===== config.mk =====
export PLATFORM = asap7
export DESIGN_NAME = seq_engine
export DESIGN_NICKNAME = d
export VERILOG_FILES = /design/src/rtl/seq_pkg.sv /design/src/rtl/seq_step_timer.sv /design/src/rtl/seq_engine.sv
export SDC_FILE = /design/constraint.sdc
export NUM_CORES = 1
export LEC_CHECK = 0
export BUFFER_PORTS_ARGS = -buffer_cell BUFx2_ASAP7_75t_R
export CAP_MARGIN = 25
export CORE_MARGIN = 3
export CORE_UTILIZATION = 35
export CORNER = TC
export DETAILED_ROUTE_END_ITERATION = 7
export PLACE_DENSITY = 0.53
export SLEW_MARGIN = 20
export SYNTH_ARGS = -nofsm -noshare
export SYNTH_HDL_FRONTEND = slang
export SYNTH_SLANG_ARGS = --single-unit

===== constraint.sdc =====
# times in ps, capacitances in fF
create_clock -name clk -period 820 [get_ports clk]
set_clock_uncertainty 5 [all_clocks]
set_input_delay 123 -clock clk [delete_from_list [all_inputs] [get_ports clk]]
set_output_delay 123 -clock clk [all_outputs]
set_load 1 [all_outputs]

===== src/rtl/seq_pkg.sv =====
// ============================================================================
// Module   : seq_pkg
// Brief    : Shared transport states, the rest code and pattern bus indexing
//            for the step sequencer.
// Revision : 1.0
// ============================================================================
`default_nettype none

package seq_pkg;

    typedef enum logic [1:0] {
        ST_STOPPED = 2'd0,
        ST_RUNNING = 2'd1,
        ST_PAUSED  = 2'd2
    } seq_state_e;

    localparam int NOTE_REST = 0;

    // Bit offset of the note for channel ch, step step in the flat pattern bus.
    function automatic int pat_offset(input int ch, input int step,
                                      input int note_w, input int num_steps);
        return (ch * num_steps + step) * note_w;
    endfunction

endpackage

`default_nettype wire


===== src/rtl/seq_step_timer.sv =====
// ============================================================================
// Module   : seq_step_timer
// Brief    : Per-step tick counter with step-duration latch and gate window.
//            Optional swing (SEQ_SWING_EN) lengthens even / shortens odd steps.
// Revision : 1.0
// ============================================================================
`default_nettype none

module seq_step_timer
    import seq_pkg::*;
#(
    parameter int TICK_W   = 24,
    parameter int GATE_GAP = 12000
) (
    input  logic              clk,
    input  logic              rst_n,
    input  logic              clear,
    input  logic              load,
    input  logic              advance,
`ifdef SEQ_SWING_EN
    input  logic              load_odd,
    input  logic [TICK_W-2:0] swing_ticks,
`endif
    input  logic [TICK_W-1:0] step_ticks,
    output logic              terminal,
    output logic              tick_zero,
    output logic              gate_win
);

    // One spare bit so an even step of eff_ticks+swing cannot overflow.
    localparam int DW = TICK_W + 1;

    logic [DW-1:0] tick_q, tick_d;
    logic [DW-1:0] dur_q, dur_d;
    logic [DW-1:0] eff_ticks;
    logic [DW-1:0] load_dur;

    assign eff_ticks = (step_ticks < TICK_W'(2)) ? DW'(2) : {1'b0, step_ticks};

`ifdef SEQ_SWING_EN
    logic [DW-1:0] swing_ext;
    logic [DW-1:0] swing_clamped;

    always_comb begin
        swing_ext     = DW'(swing_ticks);
        swing_clamped = (swing_ext > (eff_ticks >> 1)) ? (eff_ticks >> 1) : swing_ext;
        load_dur      = load_odd ? (eff_ticks - swing_clamped) : (eff_ticks + swing_clamped);
    end
`else
    assign load_dur = eff_ticks;
`endif

    always_comb begin
        tick_d = tick_q;
        dur_d  = dur_q;
        if (clear) begin
            tick_d = '0;
            dur_d  = '0;
        end else if (load) begin
            tick_d = '0;
            dur_d  = load_dur;
        end else if (advance) begin
            tick_d = tick_q + DW'(1);
        end
    end

    always_ff @(posedge clk or negedge rst_n) begin
        if (!rst_n) begin
            tick_q <= '0;
            dur_q  <= '0;
        end else begin
            tick_q <= tick_d;
            dur_q  <= dur_d;
        end
    end

    assign terminal  = (tick_q == dur_q - DW'(1));
    assign tick_zero = (tick_q == '0);
    // Window is judged on the tick about to be displayed; short steps keep tick 0.
    assign gate_win  = (tick_d == '0) ||
                       (({1'b0, tick_d} + (DW+1)'(GATE_GAP)) < {1'b0, dur_d});

endmodule

`default_nettype wire


===== src/rtl/seq_engine.sv =====
// ============================================================================
// Module   : seq_engine
// Brief    : Multi-channel step sequencer with run/pause/stop transport and
//            registered note/gate outputs. Optional swing via SEQ_SWING_EN.
// Revision : 1.0
// ============================================================================
`default_nettype none

module seq_engine
    import seq_pkg::*;
#(
    parameter int NUM_CH    = 2,
    parameter int NUM_STEPS = 16,
    parameter int NOTE_W    = 4,
    parameter int TICK_W    = 24,
    parameter int GATE_GAP  = 12000
) (
    input  logic                              clk,
    input  logic                              rst_n,
    input  logic                              start,
    input  logic                              pause,
    input  logic                              stop,
    input  logic [TICK_W-1:0]                 step_ticks,
`ifdef SEQ_SWING_EN
    input  logic [TICK_W-2:0]                 swing_ticks,
`endif
    input  logic [NUM_CH*NUM_STEPS*NOTE_W-1:0] pattern,
    output logic [$clog2(NUM_STEPS)-1:0]      step_idx,
    output logic                              step_strobe,
    output logic                              bar_strobe,
    output logic [NUM_CH*NOTE_W-1:0]          note,
    output logic [NUM_CH-1:0]                 gate,
    output logic                              running
);

    localparam int SW = $clog2(NUM_STEPS);

    seq_state_e    state_q, state_d;
    logic [SW-1:0] step_q, step_d, step_next;
    logic          step_strobe_q, step_strobe_d;
    logic          bar_strobe_q, bar_strobe_d;
    logic          running_q, running_d;

    logic t_clear, t_load, t_advance;
    logic t_terminal, t_tick_zero, t_gate_win;
    logic note_load, note_clear, gate_en;

    seq_step_timer #(
        .TICK_W   (TICK_W),
        .GATE_GAP (GATE_GAP)
    ) u_timer (
        .clk         (clk),
        .rst_n       (rst_n),
        .clear       (t_clear),
        .load        (t_load),
        .advance     (t_advance),
`ifdef SEQ_SWING_EN
        .load_odd    (step_d[0]),
        .swing_ticks (swing_ticks),
`endif
        .step_ticks  (step_ticks),
        .terminal    (t_terminal),
        .tick_zero   (t_tick_zero),
        .gate_win    (t_gate_win)
    );

    assign step_next = (step_q == SW'(NUM_STEPS - 1)) ? '0 : step_q + SW'(1);

    always_comb begin
        state_d       = state_q;
        step_d        = step_q;
        step_strobe_d = 1'b0;
        bar_strobe_d  = 1'b0;
        t_clear       = 1'b0;
        t_load        = 1'b0;
        t_advance     = 1'b0;
        note_load     = 1'b0;
        note_clear    = 1'b0;
        gate_en       = 1'b0;
        case (state_q)
            ST_STOPPED: begin
                if (start && !stop) begin
                    state_d       = ST_RUNNING;
                    step_d        = '0;
                    t_load        = 1'b1;
                    note_load     = 1'b1;
                    gate_en       = 1'b1;
                    step_strobe_d = 1'b1;
                    bar_strobe_d  = 1'b1;
                end
            end
            ST_RUNNING: begin
                if (stop) begin
                    state_d    = ST_STOPPED;
                    step_d     = '0;
                    t_clear    = 1'b1;
                    note_clear = 1'b1;
                end else if (pause) begin
                    state_d = ST_PAUSED;
                end else if (t_terminal) begin
                    step_d        = step_next;
                    t_load        = 1'b1;
                    note_load     = 1'b1;
                    gate_en       = 1'b1;
                    step_strobe_d = 1'b1;
                    bar_strobe_d  = (step_next == '0);
                end else begin
                    t_advance = 1'b1;
                    gate_en   = 1'b1;
                end
            end
            ST_PAUSED: begin
                if (stop) begin
                    state_d    = ST_STOPPED;
                    step_d     = '0;
                    t_clear    = 1'b1;
                    note_clear = 1'b1;
                end else if (start) begin
                    // Resume re-enters the held tick; it is only a step start if that tick is 0.
                    state_d       = ST_RUNNING;
                    gate_en       = 1'b1;
                    step_strobe_d = t_tick_zero;
                    bar_strobe_d  = t_tick_zero && (step_q == '0);
                end
            end
            default: begin
                state_d    = ST_STOPPED;
                step_d     = '0;
                t_clear    = 1'b1;
                note_clear = 1'b1;
            end
        endcase
        running_d = (state_d == ST_RUNNING);
    end

    always_ff @(posedge clk or negedge rst_n) begin
        if (!rst_n) begin
            state_q       <= ST_STOPPED;
            step_q        <= '0;
            step_strobe_q <= 1'b0;
            bar_strobe_q  <= 1'b0;
            running_q     <= 1'b0;
        end else begin
            state_q       <= state_d;
            step_q        <= step_d;
            step_strobe_q <= step_strobe_d;
            bar_strobe_q  <= bar_strobe_d;
            running_q     <= running_d;
        end
    end

    for (genvar c = 0; c < NUM_CH; c++) begin : g_ch
        logic [NOTE_W-1:0] pat_step [NUM_STEPS];
        logic [NOTE_W-1:0] note_d, note_q;
        logic              gate_d, gate_q;

        for (genvar s = 0; s < NUM_STEPS; s++) begin : g_step
            assign pat_step[s] = pattern[pat_offset(c, s, NOTE_W, NUM_STEPS) +: NOTE_W];
        end

        always_comb begin
            note_d = note_q;
            if (note_clear) begin
                note_d = '0;
            end else if (note_load) begin
                note_d = pat_step[step_d];
            end
            gate_d = gate_en && (note_d != NOTE_W'(NOTE_REST)) && t_gate_win;
        end

        always_ff @(posedge clk or negedge rst_n) begin
            if (!rst_n) begin
                note_q <= '0;
                gate_q <= 1'b0;
            end else begin
                note_q <= note_d;
                gate_q <= gate_d;
            end
        end

        assign note[c*NOTE_W +: NOTE_W] = note_q;
        assign gate[c]                  = gate_q;
    end

    assign step_idx    = step_q;
    assign step_strobe = step_strobe_q;
    assign bar_strobe  = bar_strobe_q;
    assign running     = running_q;

endmodule

`default_nettype wire


===== asap7_excerpts/config.mk =====
# From asap7/config.mk (excerpt)
# A value set with ?= is a default, which the design's own settings replace.
export DONT_USE_CELLS          = *x1p*_ASAP7* *xp*_ASAP7*
export DONT_USE_CELLS          += SDF* ICG*
export IO_PLACER_H             ?= M4
export IO_PLACER_V             ?= M5
export MIN_ROUTING_LAYER       ?= M2
export MIN_CLK_ROUTING_LAYER   ?= M4
export MAX_ROUTING_LAYER       ?= M7

===== asap7_excerpts/tech.lef =====
# From asap7/lef/asap7_tech_1x_201209.lef (excerpt)
LAYER M2
  TYPE ROUTING ;
  DIRECTION HORIZONTAL ;
  WIDTH 0.018 ;
  PITCH 0.045 0.036 ;
END M2
LAYER M3
  TYPE ROUTING ;
  DIRECTION VERTICAL ;
  PITCH 0.036 ;
  WIDTH 0.018 ;
END M3
LAYER M4
  TYPE ROUTING ;
  DIRECTION HORIZONTAL ;
  PITCH 0.048 ;
  WIDTH 0.024 ;
END M4
LAYER M5
  TYPE ROUTING ;
  DIRECTION VERTICAL ;
  PITCH 0.048 ;
  WIDTH 0.024 ;
END M5
LAYER M6
  TYPE ROUTING ;
  DIRECTION HORIZONTAL ;
  PITCH 0.064 ;
  WIDTH 0.032 ;
END M6
LAYER M7
  TYPE ROUTING ;
  DIRECTION VERTICAL ;
  PITCH 0.064 ;
  WIDTH 0.032 ;
  TYPE ROUTING ;
  DIRECTION VERTICAL ;
END M7
# From asap7/lef/asap7sc7p5t_28_R_1x_220121a.lef (excerpt)
SITE asap7sc7p5t
  CLASS CORE ;
  SIZE 0.054 BY 0.270 ;
END asap7sc7p5t

===== asap7_excerpts/setRC.tcl =====
# From asap7/setRC.tcl (excerpt)
# Resistance in kohm and capacitance in fF, per um of wire. Final timing uses extracted values instead.
set_layer_rc -layer M2 -resistance 4.62311E-02 -capacitance 1.84542E-01
set_layer_rc -layer M3 -resistance 3.63251E-02 -capacitance 1.53955E-01
set_layer_rc -layer M4 -resistance 2.03083E-02 -capacitance 1.89434E-01
set_layer_rc -layer M5 -resistance 1.93005E-02 -capacitance 1.71593E-01
set_layer_rc -layer M6 -resistance 1.18619E-02 -capacitance 1.76146E-01
set_layer_rc -layer M7 -resistance 1.25311E-02 -capacitance 1.47030E-01
set_wire_rc -signal -resistance 3.23151E-02 -capacitance 1.73323E-01
set_wire_rc -clock -resistance 5.13971E-02 -capacitance 1.44549E-01

===== asap7_excerpts/cells.lib =====
/* An excerpt, not the whole library; the values are those that the flow read. Cells: for some kinds
   of gate, the type with the most instances after synthesis (run 1). It also covers part of the
   worst setup path after layout (run 1). Some of that path's arcs have their delay table, with only
   the index points near the path's slews and loads. Of an arc's conditions, only those that set its
   delay on the path are kept. Further tables are examples, with their first few index points only.
   All files have the units and conditions of the first. Other cells, attributes and tables are
   omitted. */
/* asap7/lib/NLDM/asap7sc7p5t_INVBUF_RVT_TT_nldm_220122.lib.gz */
library (asap7sc7p5t_INVBUF_RVT_TT_nldm_211120) {
  delay_model : table_lookup;
  capacitive_load_unit (1,ff);
  leakage_power_unit : "1pW";
  time_unit : "1ps";
  voltage_unit : "1V";
  nom_temperature : 25;
  nom_voltage : 0.7;
  operating_conditions (PVT_0P7V_25C) {
    process : 1;
    temperature : 25;
    voltage : 0.7;
  }
  cell (INVx1_ASAP7_75t_R) {
    area : 0.04374;
    leakage_power () {
      value : 51.1588;
    }
    pin (Y) {
      direction : output;
      function : "!A";
    }
    pin (A) {
      direction : input;
      capacitance : 0.619928;
      rise_capacitance : 0.619928;
      fall_capacitance : 0.619647;
    }
  }
}
/* asap7/lib/NLDM/asap7sc7p5t_OA_RVT_TT_nldm_211120.lib.gz */
library (asap7sc7p5t_OA_RVT_TT_nldm_211120) {
  power_lut_template (power_template_7x7_x1) {
    variable_1 : input_transition_time;
    variable_2 : total_output_net_capacitance;
  }
  cell (OA211x2_ASAP7_75t_R) {
    area : 0.11664;
    leakage_power () {
      value : 158.446;
    }
    pin (Y) {
      direction : output;
      function : "(A1 * B * C) + (A2 * B * C)";
      internal_power () {
        related_pin : "C";
        when : "(!A1 * A2 * B)";
        rise_power (power_template_7x7_x1) {
          index_1 ("5, 10, 20");
          index_2 ("1.44, 2.88");
          values ( \
            "0.182451, 0.188444", \
            "0.18054, 0.186668", \
            "0.179179, 0.184837" \
          );
        }
      }
    }
    pin (A1) {
      direction : input;
      capacitance : 0.488092;
      rise_capacitance : 0.483123;
      fall_capacitance : 0.488092;
    }
    pin (A2) {
      direction : input;
      capacitance : 0.516908;
      rise_capacitance : 0.516651;
      fall_capacitance : 0.516908;
    }
    pin (B) {
      direction : input;
      capacitance : 0.393812;
      rise_capacitance : 0.393812;
      fall_capacitance : 0.387549;
    }
    pin (C) {
      direction : input;
      capacitance : 0.404454;
      rise_capacitance : 0.404454;
      fall_capacitance : 0.395856;
    }
  }
}
/* asap7/lib/NLDM/asap7sc7p5t_SEQ_RVT_TT_nldm_220123.lib */
library (asap7sc7p5t_SEQ_RVT_TT_nldm_220123) {
  lu_table_template (delay_template_7x7) {
    variable_1 : input_net_transition;
    variable_2 : total_output_net_capacitance;
  }
  cell (DFFASRHQNx1_ASAP7_75t_R) {
    area : 0.37908;
    pin (QN) {
      direction : output;
      function : "IQN";
      timing () {
        related_pin : "CLK";
        timing_sense : non_unate;
        timing_type : rising_edge;
        cell_rise (delay_template_7x7) {
          index_1 ("20, 40");
          index_2 ("2.88, 5.76, 11.52");
          values ( \
            "70.0939, 84.197, 108.496", \
            "75.668, 89.7751, 114.05" \
          );
        }
      }
    }
    pin (CLK) {
      direction : input;
      capacitance : 0.462899;
      rise_capacitance : 0.462899;
      fall_capacitance : 0.461096;
    }
    pin (D) {
      direction : input;
      capacitance : 0.561679;
      rise_capacitance : 0.561679;
      fall_capacitance : 0.558755;
    }
    pin (RESETN) {
      direction : input;
      capacitance : 0.73979;
      rise_capacitance : 0.73979;
      fall_capacitance : 0.737324;
    }
    pin (SETN) {
      direction : input;
      capacitance : 1.07945;
      rise_capacitance : 1.07724;
      fall_capacitance : 1.07945;
    }
    ff (IQN,IQNN) {
      clear : "!SETN";
      clocked_on : "CLK";
      next_state : "!D";
      preset : "!RESETN";
    }
  }
}
/* asap7/lib/NLDM/asap7sc7p5t_SIMPLE_RVT_TT_nldm_211120.lib.gz */
library (asap7sc7p5t_SIMPLE_RVT_TT_nldm_211120) {
  lu_table_template (delay_template_7x7_x1) {
    variable_1 : input_net_transition;
    variable_2 : total_output_net_capacitance;
  }
  cell (AND3x1_ASAP7_75t_R) {
    area : 0.08748;
    pin (Y) {
      direction : output;
      function : "(A * B * C)";
      timing () {
        related_pin : "C";
        timing_sense : positive_unate;
        timing_type : combinational;
        cell_fall (delay_template_7x7_x1) {
          index_1 ("20, 40, 80");
          index_2 ("1.44, 2.88, 5.76");
          values ( \
            "23.1757, 28.1149, 37.596", \
            "28.7748, 33.8401, 43.3522", \
            "36.483, 41.5734, 51.1135" \
          );
        }
      }
    }
    pin (A) {
      direction : input;
      capacitance : 0.589755;
      rise_capacitance : 0.589102;
      fall_capacitance : 0.589755;
    }
    pin (B) {
      direction : input;
      capacitance : 0.553015;
      rise_capacitance : 0.553015;
      fall_capacitance : 0.541101;
    }
    pin (C) {
      direction : input;
      capacitance : 0.55229;
      rise_capacitance : 0.55229;
      fall_capacitance : 0.539277;
    }
  }
  cell (NAND2x1_ASAP7_75t_R) {
    area : 0.08748;
    leakage_power () {
      value : 91.2355;
    }
    pin (Y) {
      direction : output;
      function : "(!A) + (!B)";
      timing () {
        related_pin : "A";
        timing_sense : negative_unate;
        timing_type : combinational;
        cell_rise (delay_template_7x7_x1) {
          index_1 ("20, 40, 80");
          index_2 ("2.88, 5.76, 11.52");
          values ( \
            "24.5881, 36.0576, 58.8838", \
            "32.1452, 43.7216, 66.2966", \
            "43.9521, 58.3469, 81.6269" \
          );
        }
      }
    }
    pin (A) {
      direction : input;
      capacitance : 0.990183;
      rise_capacitance : 0.990183;
      fall_capacitance : 0.953971;
    }
    pin (B) {
      direction : input;
      capacitance : 0.990331;
      rise_capacitance : 0.988843;
      fall_capacitance : 0.990331;
    }
  }
  cell (XNOR2x2_ASAP7_75t_R) {
    area : 0.16038;
    pin (Y) {
      direction : output;
      function : "(A * B) + (!A * !B)";
      timing () {
        related_pin : "B";
        timing_sense : negative_unate;
        timing_type : combinational;
        when : "!A";
        cell_fall (delay_template_7x7_x1) {
          index_1 ("20, 40");
          index_2 ("1.44, 2.88");
          values ( \
            "38.2382, 41.883", \
            "42.1618, 45.8018" \
          );
        }
      }
    }
    pin (A) {
      direction : input;
      capacitance : 0.972655;
      rise_capacitance : 0.968393;
      fall_capacitance : 0.972655;
    }
    pin (B) {
      direction : input;
      capacitance : 0.940348;
      rise_capacitance : 0.940348;
      fall_capacitance : 0.83577;
    }
  }
}

# Yosys cells after proc, flatten, opt, wreduce, memory -nomap -nowiden
# Cells that the tools add are included.
dict set report word_totals {
  reg_bits 69
  in_bits 157
}
dict set report op_classes {
  order_cmp 3
  bitwise 1
  n_eq_ne 5
  n_reduce_logical 16
  n_mux 54
  add_sub_neg 4
}
# cell n
set ops {}
lappend ops {{2-to-1 mux 25 bit} 5}
lappend ops {{2-to-1 mux 4 bit} 14}
lappend ops {{zero test 25 bit} 2}
lappend ops {{binary-select mux 4 bit (select 4 bit)} 2}
lappend ops {{adder 25 x 14 -> 26 bit, second input constant} 1}
lappend ops {{< comparator 26 x 25 -> 1 bit} 1}
lappend ops {{adder 25 x 1 -> 25 bit, second input constant} 1}
lappend ops {{== test 25 bit} 1}
lappend ops {{subtractor 25 x 1 -> 25 bit, second input constant} 1}
lappend ops {{< comparator 24 x 2 -> 1 bit, second input constant} 1}
lappend ops {{2-to-1 mux 24 bit} 1}
lappend ops {{2-to-1 mux 1 bit} 20}
lappend ops {{one-hot mux 4 bit (3 select lines)} 1}
lappend ops {{2-to-1 mux 2 bit} 5}
lappend ops {{one-hot mux 1 bit (3 select lines)} 3}
lappend ops {{zero test 4 bit} 2}
lappend ops {{nonzero test 4 bit} 2}
lappend ops {{logical AND 1 bit} 6}
lappend ops {{one-hot mux 2 bit (3 select lines)} 1}
lappend ops {{greater-or-equal comparator 5 bit, second input constant} 1}
lappend ops {{NOT 4 -> 5 bit} 1}
lappend ops {{adder 4 x 1 -> 4 bit, second input constant} 1}
lappend ops {{== test 2 x 1 -> 1 bit, second input constant} 2}
lappend ops {{== test 4 bit, second input constant} 1}
lappend ops {{other kinds (6)} 7}

# Depth between registers and ports, before layout
# Gate-level depths: netlist (run 1).
dict set report depth {
  word_depth 15
  depth_mapped 22
  mapped_depth_nobuf 18
}

# By module
# Synthesis (run 1) repeated with hierarchy kept, for this count alone.
dict set report hier_totals {
  hier_cells 921
  area_unflattened_um2 111.989
}
# module area_each_um2 cells_per_inst n_inst
set modules_own_cells {}
lappend modules_own_cells {seq_step_timer 75.612 603 1}
lappend modules_own_cells {seq_engine 36.377 318 1}

# Worst setup path after synthesis (run 1)
# OpenSTA, ideal clock, no wires.
dict set report synth_timing {
  path_kind {flip-flop to flip-flop}
  from {register u_timer.dur_q[2]}
  to {register g_ch[0].gate_q}
  n_path_buf 3
  required_time_ps 796.2
  path_stages_with_launch 20
  path_slack_ps 112.0
  arrival_ps 684.3
  setup_ps 18.8
  cell_sequence {DFFASRHQNx1 -> AND4x1 -> BUFx3 -> BUFx3 -> AO211x2 -> OA221x2 -> AND4x1 -> AND5x1 -> AND3x1 -> BUFx2 -> OR3x1 -> AND5x1 -> NOR3x1 -> OR4x1 -> AO33x2 -> OA22x2 -> AOI211x1 -> OA211x2 -> OA21x2 -> OA21x2}
}
dict set report synth_via {
  elab_chain_len 15
}
# element line
set synth_lines {}
lappend synth_lines {{start, declared} seq_step_timer.sv:34} ;# logic [DW-1:0] dur_q, dur_d;
lappend synth_lines {{start signal, assigned} seq_step_timer.sv:73} ;# dur_q <= dur_d;
lappend synth_lines {{parallel branches: the longest is 14 deep, another holds adder 25 x 14 -> 26 bit} -}
lappend synth_lines {{logical AND 1 bit *} seq_engine.sv:168} ;# gate_d = gate_en && (note_d != NOTE_W'(NOTE_REST)) && t_gate_win;
lappend synth_lines {{via g_ch[0].gate_d} seq_engine.sv:155} ;# logic gate_d, gate_q;
lappend synth_lines {{end signal, assigned} seq_engine.sv:177} ;# gate_q <= gate_d;
lappend synth_lines {{end, declared} seq_engine.sv:155}
# Mark *: on every way through the listed nets, which the timed path passes. The select of a mux whose other input is x is not followed.

# Worst setup path after layout (run 1)
dict set report layout_timing {
  from {register u_timer.dur_q[7]}
  to {register g_ch[1].gate_q}
}
# element line
set layout_lines {}
lappend layout_lines {{subtractor 25 x 1 -> 25 bit *} seq_step_timer.sv:77} ;# assign terminal = (tick_q == dur_q - DW'(1));
lappend layout_lines {{== test 25 bit *} seq_step_timer.sv:77}
lappend layout_lines {{2-to-1 mux 1 bit} seq_engine.sv:100} ;# end else if (t_terminal) begin
lappend layout_lines {{2-to-1 mux 1 bit} seq_engine.sv:98} ;# end else if (pause) begin
lappend layout_lines {{2-to-1 mux 1 bit} seq_engine.sv:93} ;# if (stop) begin
lappend layout_lines {{2-to-1 mux 1 bit} seq_engine.sv:80} ;# case (state_q)
lappend layout_lines {{2-to-1 mux 25 bit} seq_step_timer.sv:62} ;# end else if (advance) begin
lappend layout_lines {{2-to-1 mux 25 bit *} seq_step_timer.sv:59} ;# end else if (load) begin
lappend layout_lines {{2-to-1 mux 25 bit *} seq_step_timer.sv:56} ;# if (clear) begin
lappend layout_lines {{via u_timer.tick_d[15]} seq_step_timer.sv:33} ;# logic [DW-1:0] tick_q, tick_d;
lappend layout_lines {{adder 25 x 14 -> 26 bit} seq_step_timer.sv:81} ;# (({1'b0, tick_d} + (DW+1)'(GATE_GAP)) < {1'b0, dur_d});
lappend layout_lines {{< comparator 26 x 25 -> 1 bit} seq_step_timer.sv:81}
lappend layout_lines {{logical OR 1 bit *} seq_step_timer.sv:80} ;# assign gate_win = (tick_d == '0) ||
lappend layout_lines {{logical AND 1 bit *} seq_engine.sv:168}
lappend layout_lines {{via g_ch[1].gate_d} seq_engine.sv:155}
lappend layout_lines {{end signal, assigned} seq_engine.sv:177}
lappend layout_lines {{end, declared} seq_engine.sv:155}
# Mark *: on every way through the listed nets, which the timed path passes. The rest lies on a longest branch. The select of a mux whose other input is x is not followed.

# Cells and area after synthesis (run 1), for the excerpt's cell types
# cell n total_area_um2
set synth_cell_usage {}
lappend synth_cell_usage {INVx1 129 5.642}
lappend synth_cell_usage {OA211x2 93 10.848}
lappend synth_cell_usage {NAND2x1 92 8.048}
lappend synth_cell_usage {DFFASRHQNx1 68 25.777}
lappend synth_cell_usage {AND3x1 42 3.674}
lappend synth_cell_usage {XNOR2x2 32 5.132}
lappend synth_cell_usage {{types not in the excerpt (39)} 560 58.699}
lappend synth_cell_usage {total 1016 117.821}

# Slew, load and delay along the final worst setup path (run 1)
# With extracted wires. A load is pins plus wire; the timer also models wire resistance, so a delay can differ from the table's value at that load.
dict set report layout_path_start {
  path_kind {flip-flop to flip-flop}
  launch_clock_arrival_ps 67.5
}
# cell pins edge_in_out wire_delay_in_ps input_slew_ps fanout output_load_fF cell_delay_ps t_out_ps
set layout_arcs {}
lappend layout_arcs {DFFASRHQNx1 {CLK -> QN} {rise -> rise} 0.0 27.0 6 5.69 85.4 152.9}
lappend layout_arcs {AND5x2 {E -> Y} {rise -> rise} 1.0 64.5 6 5.40 57.1 211.0}
lappend layout_arcs {AND5x2 {C -> Y} {rise -> rise} 1.2 35.4 4 4.11 50.1 262.4}
lappend layout_arcs {AND3x1 {C -> Y} {rise -> rise} 0.7 29.1 2 2.10 34.0 297.0}
lappend layout_arcs {XNOR2x2 {B -> Y} {rise -> fall} 0.2 25.8 1 0.54 37.1 334.3}
lappend layout_arcs {OR5x1 {C -> Y} {fall -> fall} 0.0 8.9 4 3.68 58.7 393.1}
lappend layout_arcs {OR4x2 {D -> Y} {fall -> fall} 0.5 38.4 10 9.95 70.9 464.5}
lappend layout_arcs {AND2x2 {B -> Y} {fall -> fall} 2.2 51.5 17 13.57 53.0 519.7}
lappend layout_arcs {NAND2x1 {A -> Y} {fall -> rise} 4.6 56.7 5 3.11 38.0 562.3}
lappend layout_arcs {INVx1 {A -> Y} {rise -> fall} 0.2 43.3 9 6.70 39.0 601.5}
lappend layout_arcs {AND5x1 {E -> Y} {fall -> fall} 0.4 53.6 3 2.36 44.7 646.5}
lappend layout_arcs {AND3x1 {C -> Y} {fall -> fall} 0.2 20.9 2 1.45 23.4 670.2}
lappend layout_arcs {AO33x2 {B3 -> Y} {fall -> fall} 0.1 14.7 1 0.85 42.0 712.3}
lappend layout_arcs {OA22x2 {A2 -> Y} {fall -> fall} 0.1 13.3 2 2.44 29.5 741.9}
lappend layout_arcs {AOI211x1 {A1 -> Y} {fall -> rise} 0.1 16.0 2 2.24 24.7 766.7}
lappend layout_arcs {OA211x2 {C -> Y} {rise -> rise} 0.2 38.1 1 1.46 33.1 800.0}
lappend layout_arcs {OA21x2 {A1 -> Y} {rise -> rise} 0.3 14.6 2 1.50 24.1 824.5}
lappend layout_arcs {OA21x2 {A1 -> Y} {rise -> rise} 0.2 12.4 1 0.72 21.5 846.2}
dict set report layout_capture {
  arrival_ps 846.3
  required_time_ps 864.9
  path_slack_ps 18.6
}

==> flow_summary.json, run 1 <==
{
  "arrival_ps": 846,
  "r2r_setup_slack_ps": 19,
  "crit_cells": 17,
  "die_area_um2": 593,
  "wl_um": 4050,
  "swShare_pct": 42.0,
  "powerDensity_mw_per_mm2": 2640,
  "maxCapViolations": 0,
  "path_clk_slew_ps": 27,
  "ys_warn_count": 1,
  "yosys.area.top_type_share_pct": 21.9,
  "clkLatencyLatePin_ps": 68,
  "grt_max_degree": 69,
  "rr_endpoint": "g_ch[1].gate_q",
  "h-tree-depth": 3,
  "overflow": 0,
  "firstDrtPassIters": 4,
  "share_comb_of_total_power_pct": 51.6,
  "hold_viol_final": 0,
  "diodes": 0,
  "reg2reg_depth": 17,
  "status": "complete, no violations",
  "synth_area_leaders": "DFFASRHQNx1, OA211x2, NAND2x1",
  "ys_types": 45,
  "place_congestion": 0.573,
  "routedWlPerCell_um": 3.00,
  "tightest_slew_ps": 116,
  "ys_ff_latch": 68,
  "ios": 174,
  "slew_headroom_pct": 63.8,
  "cp_num_buf_inv": 1,
  "track_usage_pct": 7.92,
  "slowest_stage": "DFFASRHQNx1",
  "finalSetupTns_ps": 0,
  "power_switching_mw": 0.150,
  "drtIter0Drc": 282,
  "ys.flop_type": "DFFASRHQNx1",
  "dpl_cell_area_um2": 133,
  "rows": 67,
  "syn_area_per_cell_um2": 0.116,
  "startpoint_type": "flop",
  "synth_largest_area_cell": "DFFASRHQNx1",
  "seqPwrFrac_pct": 28.3,
  "rsz0062_at_grt": "no",
  "path_cells": "AND5x2, AND5x2, AND3x1, XNOR2x2, OR5x1, OR4x2, AND2x2, NAND2x1, INVx1, AND5x1, AND3x1, AO33x2, OA22x2, AOI211x1, OA211x2, OA21x2, OA21x2",
  "final_cell_area_um2": 136,
  "dp.final_hpwl_um": 3340,
  "layout_commonest_cell": "BUFx2",
  "finalCritPeriodShare_pct": 97.7,
  "ys_seq_area_share_pct": 21.9,
  "drtAntennaViolNets": 0,
  "cts_num_sinks": 68,
  "drc_errors": 0,
  "portBuffers": 173,
  "rr_startpoint": "u_timer.dur_q[7]",
  "syn_inst": 1016,
  "grt_pass1_vias": 9155,
  "setup_violations": 0,
  "ctsLongestPathBuffers": 2,
  "period_minus_slack_ps": 801,
  "place_inst": 1333,
  "power_frac_clock_pct": 20.1,
  "die_w_um": 24.3,
  "dieHeight_um": 24.3,
  "cts_tree": "built",
  "fin_nets": 1370,
  "crit_required_ps": 865,
  "core_um2": 331,
  "initial_core_util_pct": 35.6,
  "fmax_ghz": 1.25,
  "final_cells": 1352,
  "async_flop_share_pct": 100,
  "hold_class": "input pin to async pin",
  "slew_viol_final": 0,
  "area_growth_pct": 15.2,
  "whs_ps": 60.9,
  "layout_common_cells": "BUFx2, INVx1, OA211x2, NAND2x1, OR3x1",
  "crit_type": "flop to flop",
  "viasPerCell": 7.75,
  "critPathMaxStageDelay_ps": 85,
  "netlist_area_um2": 118,
  "crit_family": "simple AND/OR/NAND/NOR gates",
  "ir_drop_uv": 945,
  "cp_max_fo": 17,
  "drive_gt1_share_pct": 40.6,
  "numCtsBuffers": 9,
  "dr_total_vias": 10500,
  "grt_pass1_wl_um": 5690,
  "p_leak_nw": 109,
  "p_int_mw": 0.208,
  "cp-end-kind": "flop",
  "root_buffer": "BUFx4"
}
==> area by class of cell <==
type                            count  area (um2)
Tie cell                           68        2.97
Inverter                          133        5.90
Multi-Input combinational cell    729        79.4
Sequential cell                    68        25.8
Tap cell                          134        3.91
Clock inverter                      6       0.569
Clock buffer                       10        1.12
Fill cell                        1799         195
Timing Repair Buffer              204        16.0
==> flip-flops by register name (all words and copies together) (netlist names), 2 cells and up <==
| name | cells |
|---|---|
| g_ch.note_q | 8 |
| g_ch.gate_q | 2 |
| step_idx | 4 |
| u_timer.tick_q | 25 |
| u_timer.dur_q | 25 |
==> power groups by stage <==
stage          Clock (mW)  Sequential (mW)  Combinational [mW]
6_report           0.0718            0.101               0.185
5_1_grt            0.0766            0.102               0.193
4_1_cts            0.0732            0.102               0.182
3_5_place_dp            0            0.104               0.182
3_3_place_gp            0            0.104               0.182
2_1_floorplan           0            0.102               0.149
==> synth_stat cells, types with 10 or more instances <==
cell and instances:
XOR2x2 26, BUFx2 69, OR3x1 76, OA21x2 26, AO21x1 60, OR4x1 26, NAND2x1 92, OAI21x1 33
AND5x1 16, OR5x1 12, NOR2x1 28, AND3x1 42, AND4x1 32, OA211x2 93, DFFASRHQNx1 68, AND2x2 38
OR2x2 21, AOI21x1 13, BUFx3 10, INVx1 129, XNOR2x2 32
==> what timing repair did <==
item / CTS / global route
setup endpoints to repair: 0 / 2
resized for setup: 0 / 2
hold buffers: 0 / 0
setup buffers: 0 / 1
==> logic make-up (layout without fill, tap and decap cells) <==
family	count (synthesis)	in the layout	synth area share (%)
compound gates	261	261	26.0
xor+xnor	59	59	8.04
fa+ha+maj	9	9	1.00
buf+inv	218	353	10.7
flops	68	68	21.9
other cells	1	68	0.0371
simple gates	400	400	32.3
==> stage by stage <==
stage | setup slack [ps] | power, mW | util, %
4_1_cts | 3.92 | 0.357 | 40.7
2_1_floorplan | 112 | 0.251 | -
5_1_grt | 4.70 | 0.372 | 41.0
3_3_place_gp | 22.2 | 0.286 | 40.2
3_5_place_dp | 13.3 | 0.286 | 40.2
6_report | 18.6 | 0.358 | 41.0
==> metal layers <==
layer,wire (um),share of wire [%],up-vias,GRT usage (%)
M7,0,0,-,0
M6,0,0,0,0
M5,222,5.5,0,2.91
M4,749,18,98,6.74
M3,1680,42,674,13.7
M2,1400,34,5799,15.9
M1,-,-,3904,-
==> worst max path at each step <==
stage	startpoint	endpoint	slack, ps
final	u_timer.dur_q[7]	g_ch[1].gate_q	19
after global placement	u_timer.dur_q[0]	g_ch[1].gate_q	22
after CTS	u_timer.dur_q[3]	g_ch[1].gate_q	4
after global routing	u_timer.dur_q[7]	g_ch[0].gate_q	5
after detailed placement	u_timer.dur_q[3]	g_ch[1].gate_q	13
after floorplan	u_timer.dur_q[2]	g_ch[0].gate_q	112
Note: power is estimated with default switching activity, not from simulation.
==> run 2: changes to the inputs <==
Settings changed: ABC_AREA set to 1.
==> flow_summary.json, run 2 <==
{
  "hold_viol_final": 0,
  "cts_resized": 0,
  "r2r_setup_slack_ps": 36,
  "syn_area_per_cell_um2": 0.116,
  "ys_seq_area_share_pct": 20.1,
  "firstDrtPassIters": 4,
  "synth_commonest_cells": "INVx1, NAND2x1, NOR2x1, OAI21x1, OA21x2",
  "finalSetupTns_ps": 0,
  "hold_class": "input pin to async pin",
  "synth_compound_area_share_pct": 30.3,
  "grt_max_degree": 69,
  "place_congestion": 0.583,
  "slew_headroom_pct": 61.4,
  "p_int_mw": 0.218,
  "die_w_um": 25.1,
  "cp-end-kind": "flop",
  "dp_slack_ps": 27.0,
  "routedWlPerCell_um": 2.75,
  "dr_total_vias": 10500,
  "cts_num_sinks": 68,
  "track_usage_pct": 7.43,
  "cts_tree": "built",
  "ys_types": 39,
  "ctsLongestPathBuffers": 2,
  "whs_ps": 53.6,
  "overflow": 0,
  "slew_viol_final": 0,
  "status": "complete, no violations",
  "arrival_ps": 827,
  "final_cell_area_um2": 147,
  "synth_comb_area_leader": "simple AND/OR/NAND/NOR gates",
  "ys.flop_type": "DFFASRHQNx1",
  "seqPwrFrac_pct": 21.9,
  "layout_commonest_cell": "BUFx2",
  "cp_max_fo": 10,
  "maxCapViolations": 0,
  "rsz0062_at_grt": "no",
  "ys_ff_latch": 68,
  "rows": 69,
  "drc_errors": 0,
  "power_frac_clock_pct": 16.9,
  "dieHeight_um": 25.1,
  "multiInputGateArea_um2": 91.3,
  "async_flop_share_pct": 100,
  "tightest_slew_ps": 123,
  "share_comb_of_total_power_pct": 61.1,
  "syn_inst": 1108,
  "finalCritPeriodShare_pct": 95.6,
  "reg2reg_depth": 26,
  "root_buffer": "BUFx4",
  "drtIter0Drc": 132,
  "ys_warn_count": 1,
  "layout_setup_ws_ps": 36.4,
  "crit_required_ps": 864,
  "netlist_area_um2": 128,
  "initial_core_util_pct": 36.1,
  "top_regs": "u_timer.dur_q: 25 flops, u_timer.tick_q: 25 flops, g_ch.note_q: 8 flops",
  "drive_gt1_share_pct": 31.7,
  "grt_pass1_wl_um": 5780,
  "path_clk_slew_ps": 26,
  "portBuffers": 173,
  "ios": 174,
  "yosys.area.top_type_share_pct": 20.1,
  "startpoint_type": "flop",
  "layout_common_cells": "BUFx2, INVx1, NAND2x1, NOR2x1, OAI21x1",
  "ir_drop_uv": 859,
  "fillers": 1976,
  "synth_area_leaders": "DFFASRHQNx1, OAI21x1, NAND2x1",
  "diodes": 0,
  "setup_violations": 0,
  "grt_pass1_vias": 9714,
  "powerDensity_mw_per_mm2": 2910,
  "p_leak_nw": 122,
  "die_area_um2": 631,
  "synth-simple-area-share_pct": 34.1,
  "swShare_pct": 49.2,
  "synth_largest_area_cell": "DFFASRHQNx1",
  "numCtsBuffers": 9,
  "final_cells": 1463,
  "h-tree-depth": 3,
  "crit_type": "flop to flop",
  "clkLatencyLatePin_ps": 66,
  "power_switching_mw": 0.211,
  "viasPerCell": 7.16,
  "dp.final_hpwl_um": 3440,
  "seq_area_um2": 25.8,
  "dpl_cell_area_um2": 145,
  "area_growth_pct": 15.1,
  "synth-adder-area-share_pct": 0.102,
  "core_um2": 355,
  "fin_nets": 1477,
  "yosysMostFrequentCell": "INVx1",
  "drtAntennaViolNets": 0,
  "place_inst": 1443,
  "wl_um": 4020,
  "synth_xor_xnor_area_share_pct": 6.79,
  "fmax_ghz": 1.28,
  "period_minus_slack_ps": 784
}
[run 2: cell types whose count changed after synthesis, moves of 17 or more]
cell     change
OAI21x1     +80
NOR3x1      +29
OA211x2     -79
AOI21x1     +54
OA21x2      +55
NAND3x1     +25
OR4x1       -18
OR3x1       -65
NAND2x1     +27
OR2x2       -17
NOR2x1      +85
AND4x1      -22
XNOR2x2     -19
[run 2: worst paths after layout]
| check | from | endpoint |
|---|---|---|
| min reg2reg | u_timer.dur_q[24] | u_timer.dur_q[24] |
| max reg2reg | u_timer.dur_q[1] | g_ch[0].gate_q |
| max | u_timer.dur_q[1] | g_ch[0].gate_q |
| max in group asynchronous | rst_n | bar_strobe |
| min in group clk | u_timer.dur_q[24] | u_timer.dur_q[24] |
| min | rst_n | g_ch[1].gate_q |
[run 2: per-stage QoR]
stage / util (%) / power (mW)
floorplan: - / 0.315
global placement: 40.8 / 0.358
detailed placement: 40.8 / 0.358
CTS: 41.3 / 0.430
global route: 41.5 / 0.447
finish: 41.5 / 0.429
[run 2: logic make-up (layout without fill, tap and decap cells)]
family | Yosys count | in the layout
other | 1 | 68
AO/OA/AOI/OAI | 349 | 349
adder cells (fa/ha/maj) | 1 | 1
XOR/XNOR | 54 | 54
flip-flops | 68 | 68
buffers and inverters | 205 | 355
AND/OR/NAND/NOR | 430 | 430
[run 2: worst max-delay path: stages (launching register included)]
cell and delay [ps]:
DFFASRHQNx1 82, NAND2x2 34, NOR2x2 37, NAND2x2 34
NOR2x2 32, AOI21x1 30, INVx2 18, NAND3x1 17
NAND2x1 14, NOR2x1 13, NAND2x1 13, NOR2x1 14
AOI21x1 17, OAI21x1 55, AOI211x1 49, OAI21x1 35
INVx3 14, OAI21x1 45, NOR3x1 53, NAND2x1 31
NAND2x1 12, OR2x2 24, NAND2x1 13, NOR2x1 17
AOI21x1 17, OAI21x1 17, AOI21x1 14
[run 2: final cells by class]
type | count | area share [%]
multi-input cells | 834 | 61.9
clock inverters | 5 | 0.277
inverters | 144 | 4.30
clock buffers | 11 | 0.880
flip-flops and latches | 68 | 17.5
well taps | 138 | 2.73
tie cells | 68 | 2.02
repair buffers | 195 | 10.4
[run 2: routing by layer]
metal  up-vias  track usage (%)  wire length (um)
M7           -                0                 0
M6           4                0                 0
M5           4             3.65               299
M4         141             5.14               584
M3         511             13.3              1720
M2        5787             14.6              1420
M1        4035                -                 -
[run 2: power groups by stage]
stage                     registers (mW)  logic (mW)  clock network (mW)
after detailed placement          0.0963       0.262                   0
after global placement            0.0961       0.262                   0
after CTS                         0.0943       0.263              0.0733
final                             0.0941       0.262              0.0727
after global routing              0.0951       0.276              0.0766
after floorplan                   0.0907       0.225                   0
[run 2: repair_timing]
action	CTS	global route
setup buffers	0	2
hold buffers	0	0
endpoints found under the setup margin	0	2
==> run 3: changes to the inputs <==
Settings changed: RECOVER_POWER set to 100, SYNTH_HIERARCHICAL set to 1, SYNTH_MINIMUM_KEEP_SIZE set to 0.
==> flow_summary.json, run 3 <==
{
  "synth_xor_xnor_area_share_pct": 5.14,
  "finalPower_mw": 0.311,
  "arrival_ps": 902,
  "firstDrtPassIters": 4,
  "maxCapViolations": 0,
  "dp.final_hpwl_um": 3180,
  "root_buffer": "BUFx4",
  "rows": 69,
  "grt_max_degree": 69,
  "ys_warn_count": 33,
  "failed_checks": "negative setup slack",
  "drive_gt1_share_pct": 33.8,
  "slew_headroom_pct": 46.5,
  "ir_drop_uv": 945,
  "h-tree-depth": 3,
  "clkLatencyLatePin_ps": 66,
  "p_leak_nw": 140,
  "ys_types": 35,
  "grt_pass1_wl_um": 5460,
  "netlist_area_um2": 125,
  "syn_area_per_cell_um2": 0.113,
  "crit_type": "flop to flop",
  "final_cell_area_um2": 157,
  "hp-start": "g_ch[0].note_q[3]",
  "layout_commonest_cell": "NAND2x1",
  "fin_util_pct": 44.8,
  "path_clk_slew_ps": 28,
  "r2r_setup_slack_ps": -38,
  "routedWlPerCell_um": 2.32,
  "synth_commonest_cells": "NAND2x1, NOR2x1, INVx1",
  "holdPathStages": 2,
  "synth_largest_area_cell": "DFFASRHQNx1",
  "wl_um": 3700,
  "place_congestion": 0.572,
  "whs_ps": 68.6,
  "layout_setup_ws_ps": -37.8,
  "ys_seq_area_share_pct": 20.7,
  "dieHeight_um": 24.9,
  "drc_errors": 0,
  "cp-end-kind": "flop",
  "cts_num_sinks": 68,
  "drtIter0Drc": 138,
  "startpoint_type": "flop",
  "dpl_cell_area_um2": 152,
  "overflow": 0,
  "rsz0062_at_grt": "yes",
  "place_inst": 1554,
  "dp_slack_ps": -64.5,
  "synth-adder-area-share_pct": 0.316,
  "final_cells": 1595,
  "rr_endpoint": "g_ch[1].gate_q",
  "ios": 174,
  "synth-simple-area-share_pct": 39.3,
  "powerDensity_mw_per_mm2": 1980,
  "finalCritPeriodShare_pct": 105,
  "portBuffers": 173,
  "synth_comb_area_leader": "simple AND/OR/NAND/NOR gates",
  "hold_viol_final": 0,
  "die_area_um2": 619,
  "ctsLongestPathBuffers": 2,
  "finalSetupTns_ps": -75.4,
  "critPathMaxStageDelay_ps": 66,
  "cts_hold_buf": 0,
  "drtAntennaViolNets": 0,
  "min_to": "g_ch[0].note_q[3]",
  "yosys.area.top_type_share_pct": 20.7,
  "grt_pass1_vias": 9712,
  "synth_area_leaders": "DFFASRHQNx1, NAND2x1, NOR2x1",
  "syn_inst": 1102,
  "dr_total_vias": 10300,
  "top_regs": "u_timer/dur_q: 25 flops, u_timer/tick_q: 25 flops, g_ch.note_q: 8 flops",
  "die_w_um": 24.9,
  "setup_violations": 2,
  "yosysMostFrequentCell": "NAND2x1",
  "fin_nets": 1609,
  "area_growth_pct": 26.1,
  "ys_ff_latch": 68,
  "async_flop_share_pct": 100,
  "reg2reg_depth": 39,
  "hold_class": "flop to flop",
  "tightest_slew_ps": 171,
  "cts_tree": "built",
  "period_minus_slack_ps": 858,
  "track_usage_pct": 7.04,
  "diodes": 0,
  "status": "finished with violations",
  "crit_required_ps": 864,
  "rr_startpoint": "u_timer/dur_q[0]",
  "slowest_stage": "DFFASRHQNx1",
  "synth_compound_area_share_pct": 24.6,
  "core_um2": 351,
  "fmax_ghz": 1.17,
  "ys.flop_type": "DFFASRHQNx1",
  "layout_common_cells": "NAND2x1, BUFx2, BUFx3, NOR2x1, INVx1",
  "slew_viol_final": 0,
  "viasPerCell": 6.49,
  "initial_core_util_pct": 35.5,
  "cp_max_fo": 5,
  "numCtsBuffers": 9
}
## run 3: cell types whose count changed after synthesis, moves of 7 or more
cell and change:
NAND2x1 +78, OA21x2 -74, AOI21x1 +31, OAI21x1 -31, AO22x1 +24, NOR2x1 +24
AND2x2 -15, BUFx3 +15, NOR3x1 -15, OA211x2 -12, BUFx2 -9, XOR2x2 -8
AO21x1 -7
## run 3: layout make-up
class	instances	area [um2]
sequential	68	25.8
fill	1984	194
timing repair buffer	345	28.7
tie	68	2.97
clock inverter	7	0.948
multi-input combinational	817	87.3
clock buffer	9	0.919
inverter	143	6.56
tap	138	4.02
## run 3: worst max-delay path, delay by kind of cell, from the launching register on
family                    cells  cell delay (ps)
AOI/OAI and AO/OA             7              129
buffers and inverters         6              111
DFF                           1               66
and+or+nand+nor              25              488
xor gates and xnor gates      1               31
## run 3: what timing repair did
| item | 4_1_cts | 5_1_grt |
|---|---|---|
| hold endpoints to repair | 0 | 0 |
| setup endpoints to repair | 2 | 2 |
| setup buffers | 14 | 9 |
| gates resized for setup | 10 | 7 |
| pin swaps | 29 | 35 |
## run 3: where the power goes
group	total, mW	switching [mW]	internal (mW)
logic	0.155	0.0789	0.0764
registers	0.0851	0.00830	0.0768
clock network	0.0706	0.0454	0.0252
total	0.311	0.133	0.179
## run 3: worst max path at each step
stage,from,endpoint,slack (ps),cells past startpoint
2_1_floorplan,u_timer/dur_q[1],g_ch[0].gate_q,-83,38
3_3_place_gp,u_timer/dur_q[0],g_ch[0].gate_q,-49,38
3_5_place_dp,u_timer/dur_q[0],g_ch[1].gate_q,-64,38
4_1_cts,u_timer/dur_q[1],g_ch[0].gate_q,-44,40
5_1_grt,u_timer/dur_q[0],g_ch[1].gate_q,-75,41
6_report,u_timer/dur_q[0],g_ch[1].gate_q,-38,39
## run 3: layer usage
metal	wire length, um	GRT usage, %	vias up
M3	1660	13.2	413
M7	0	0	-
M6	0	0	4
M5	193	2.18	4
M2	1390	14.8	5617
M1	-	-	4183
M4	455	4.31	126
## run 3: cell families after synthesis
family,after synthesis
other,2
buffers and inverters,215
XOR/XNOR,40
AND/OR/NAND/NOR,504
AO/OA/AOI/OAI,270
adder cells (fa/ha/maj),3
flip-flops,68
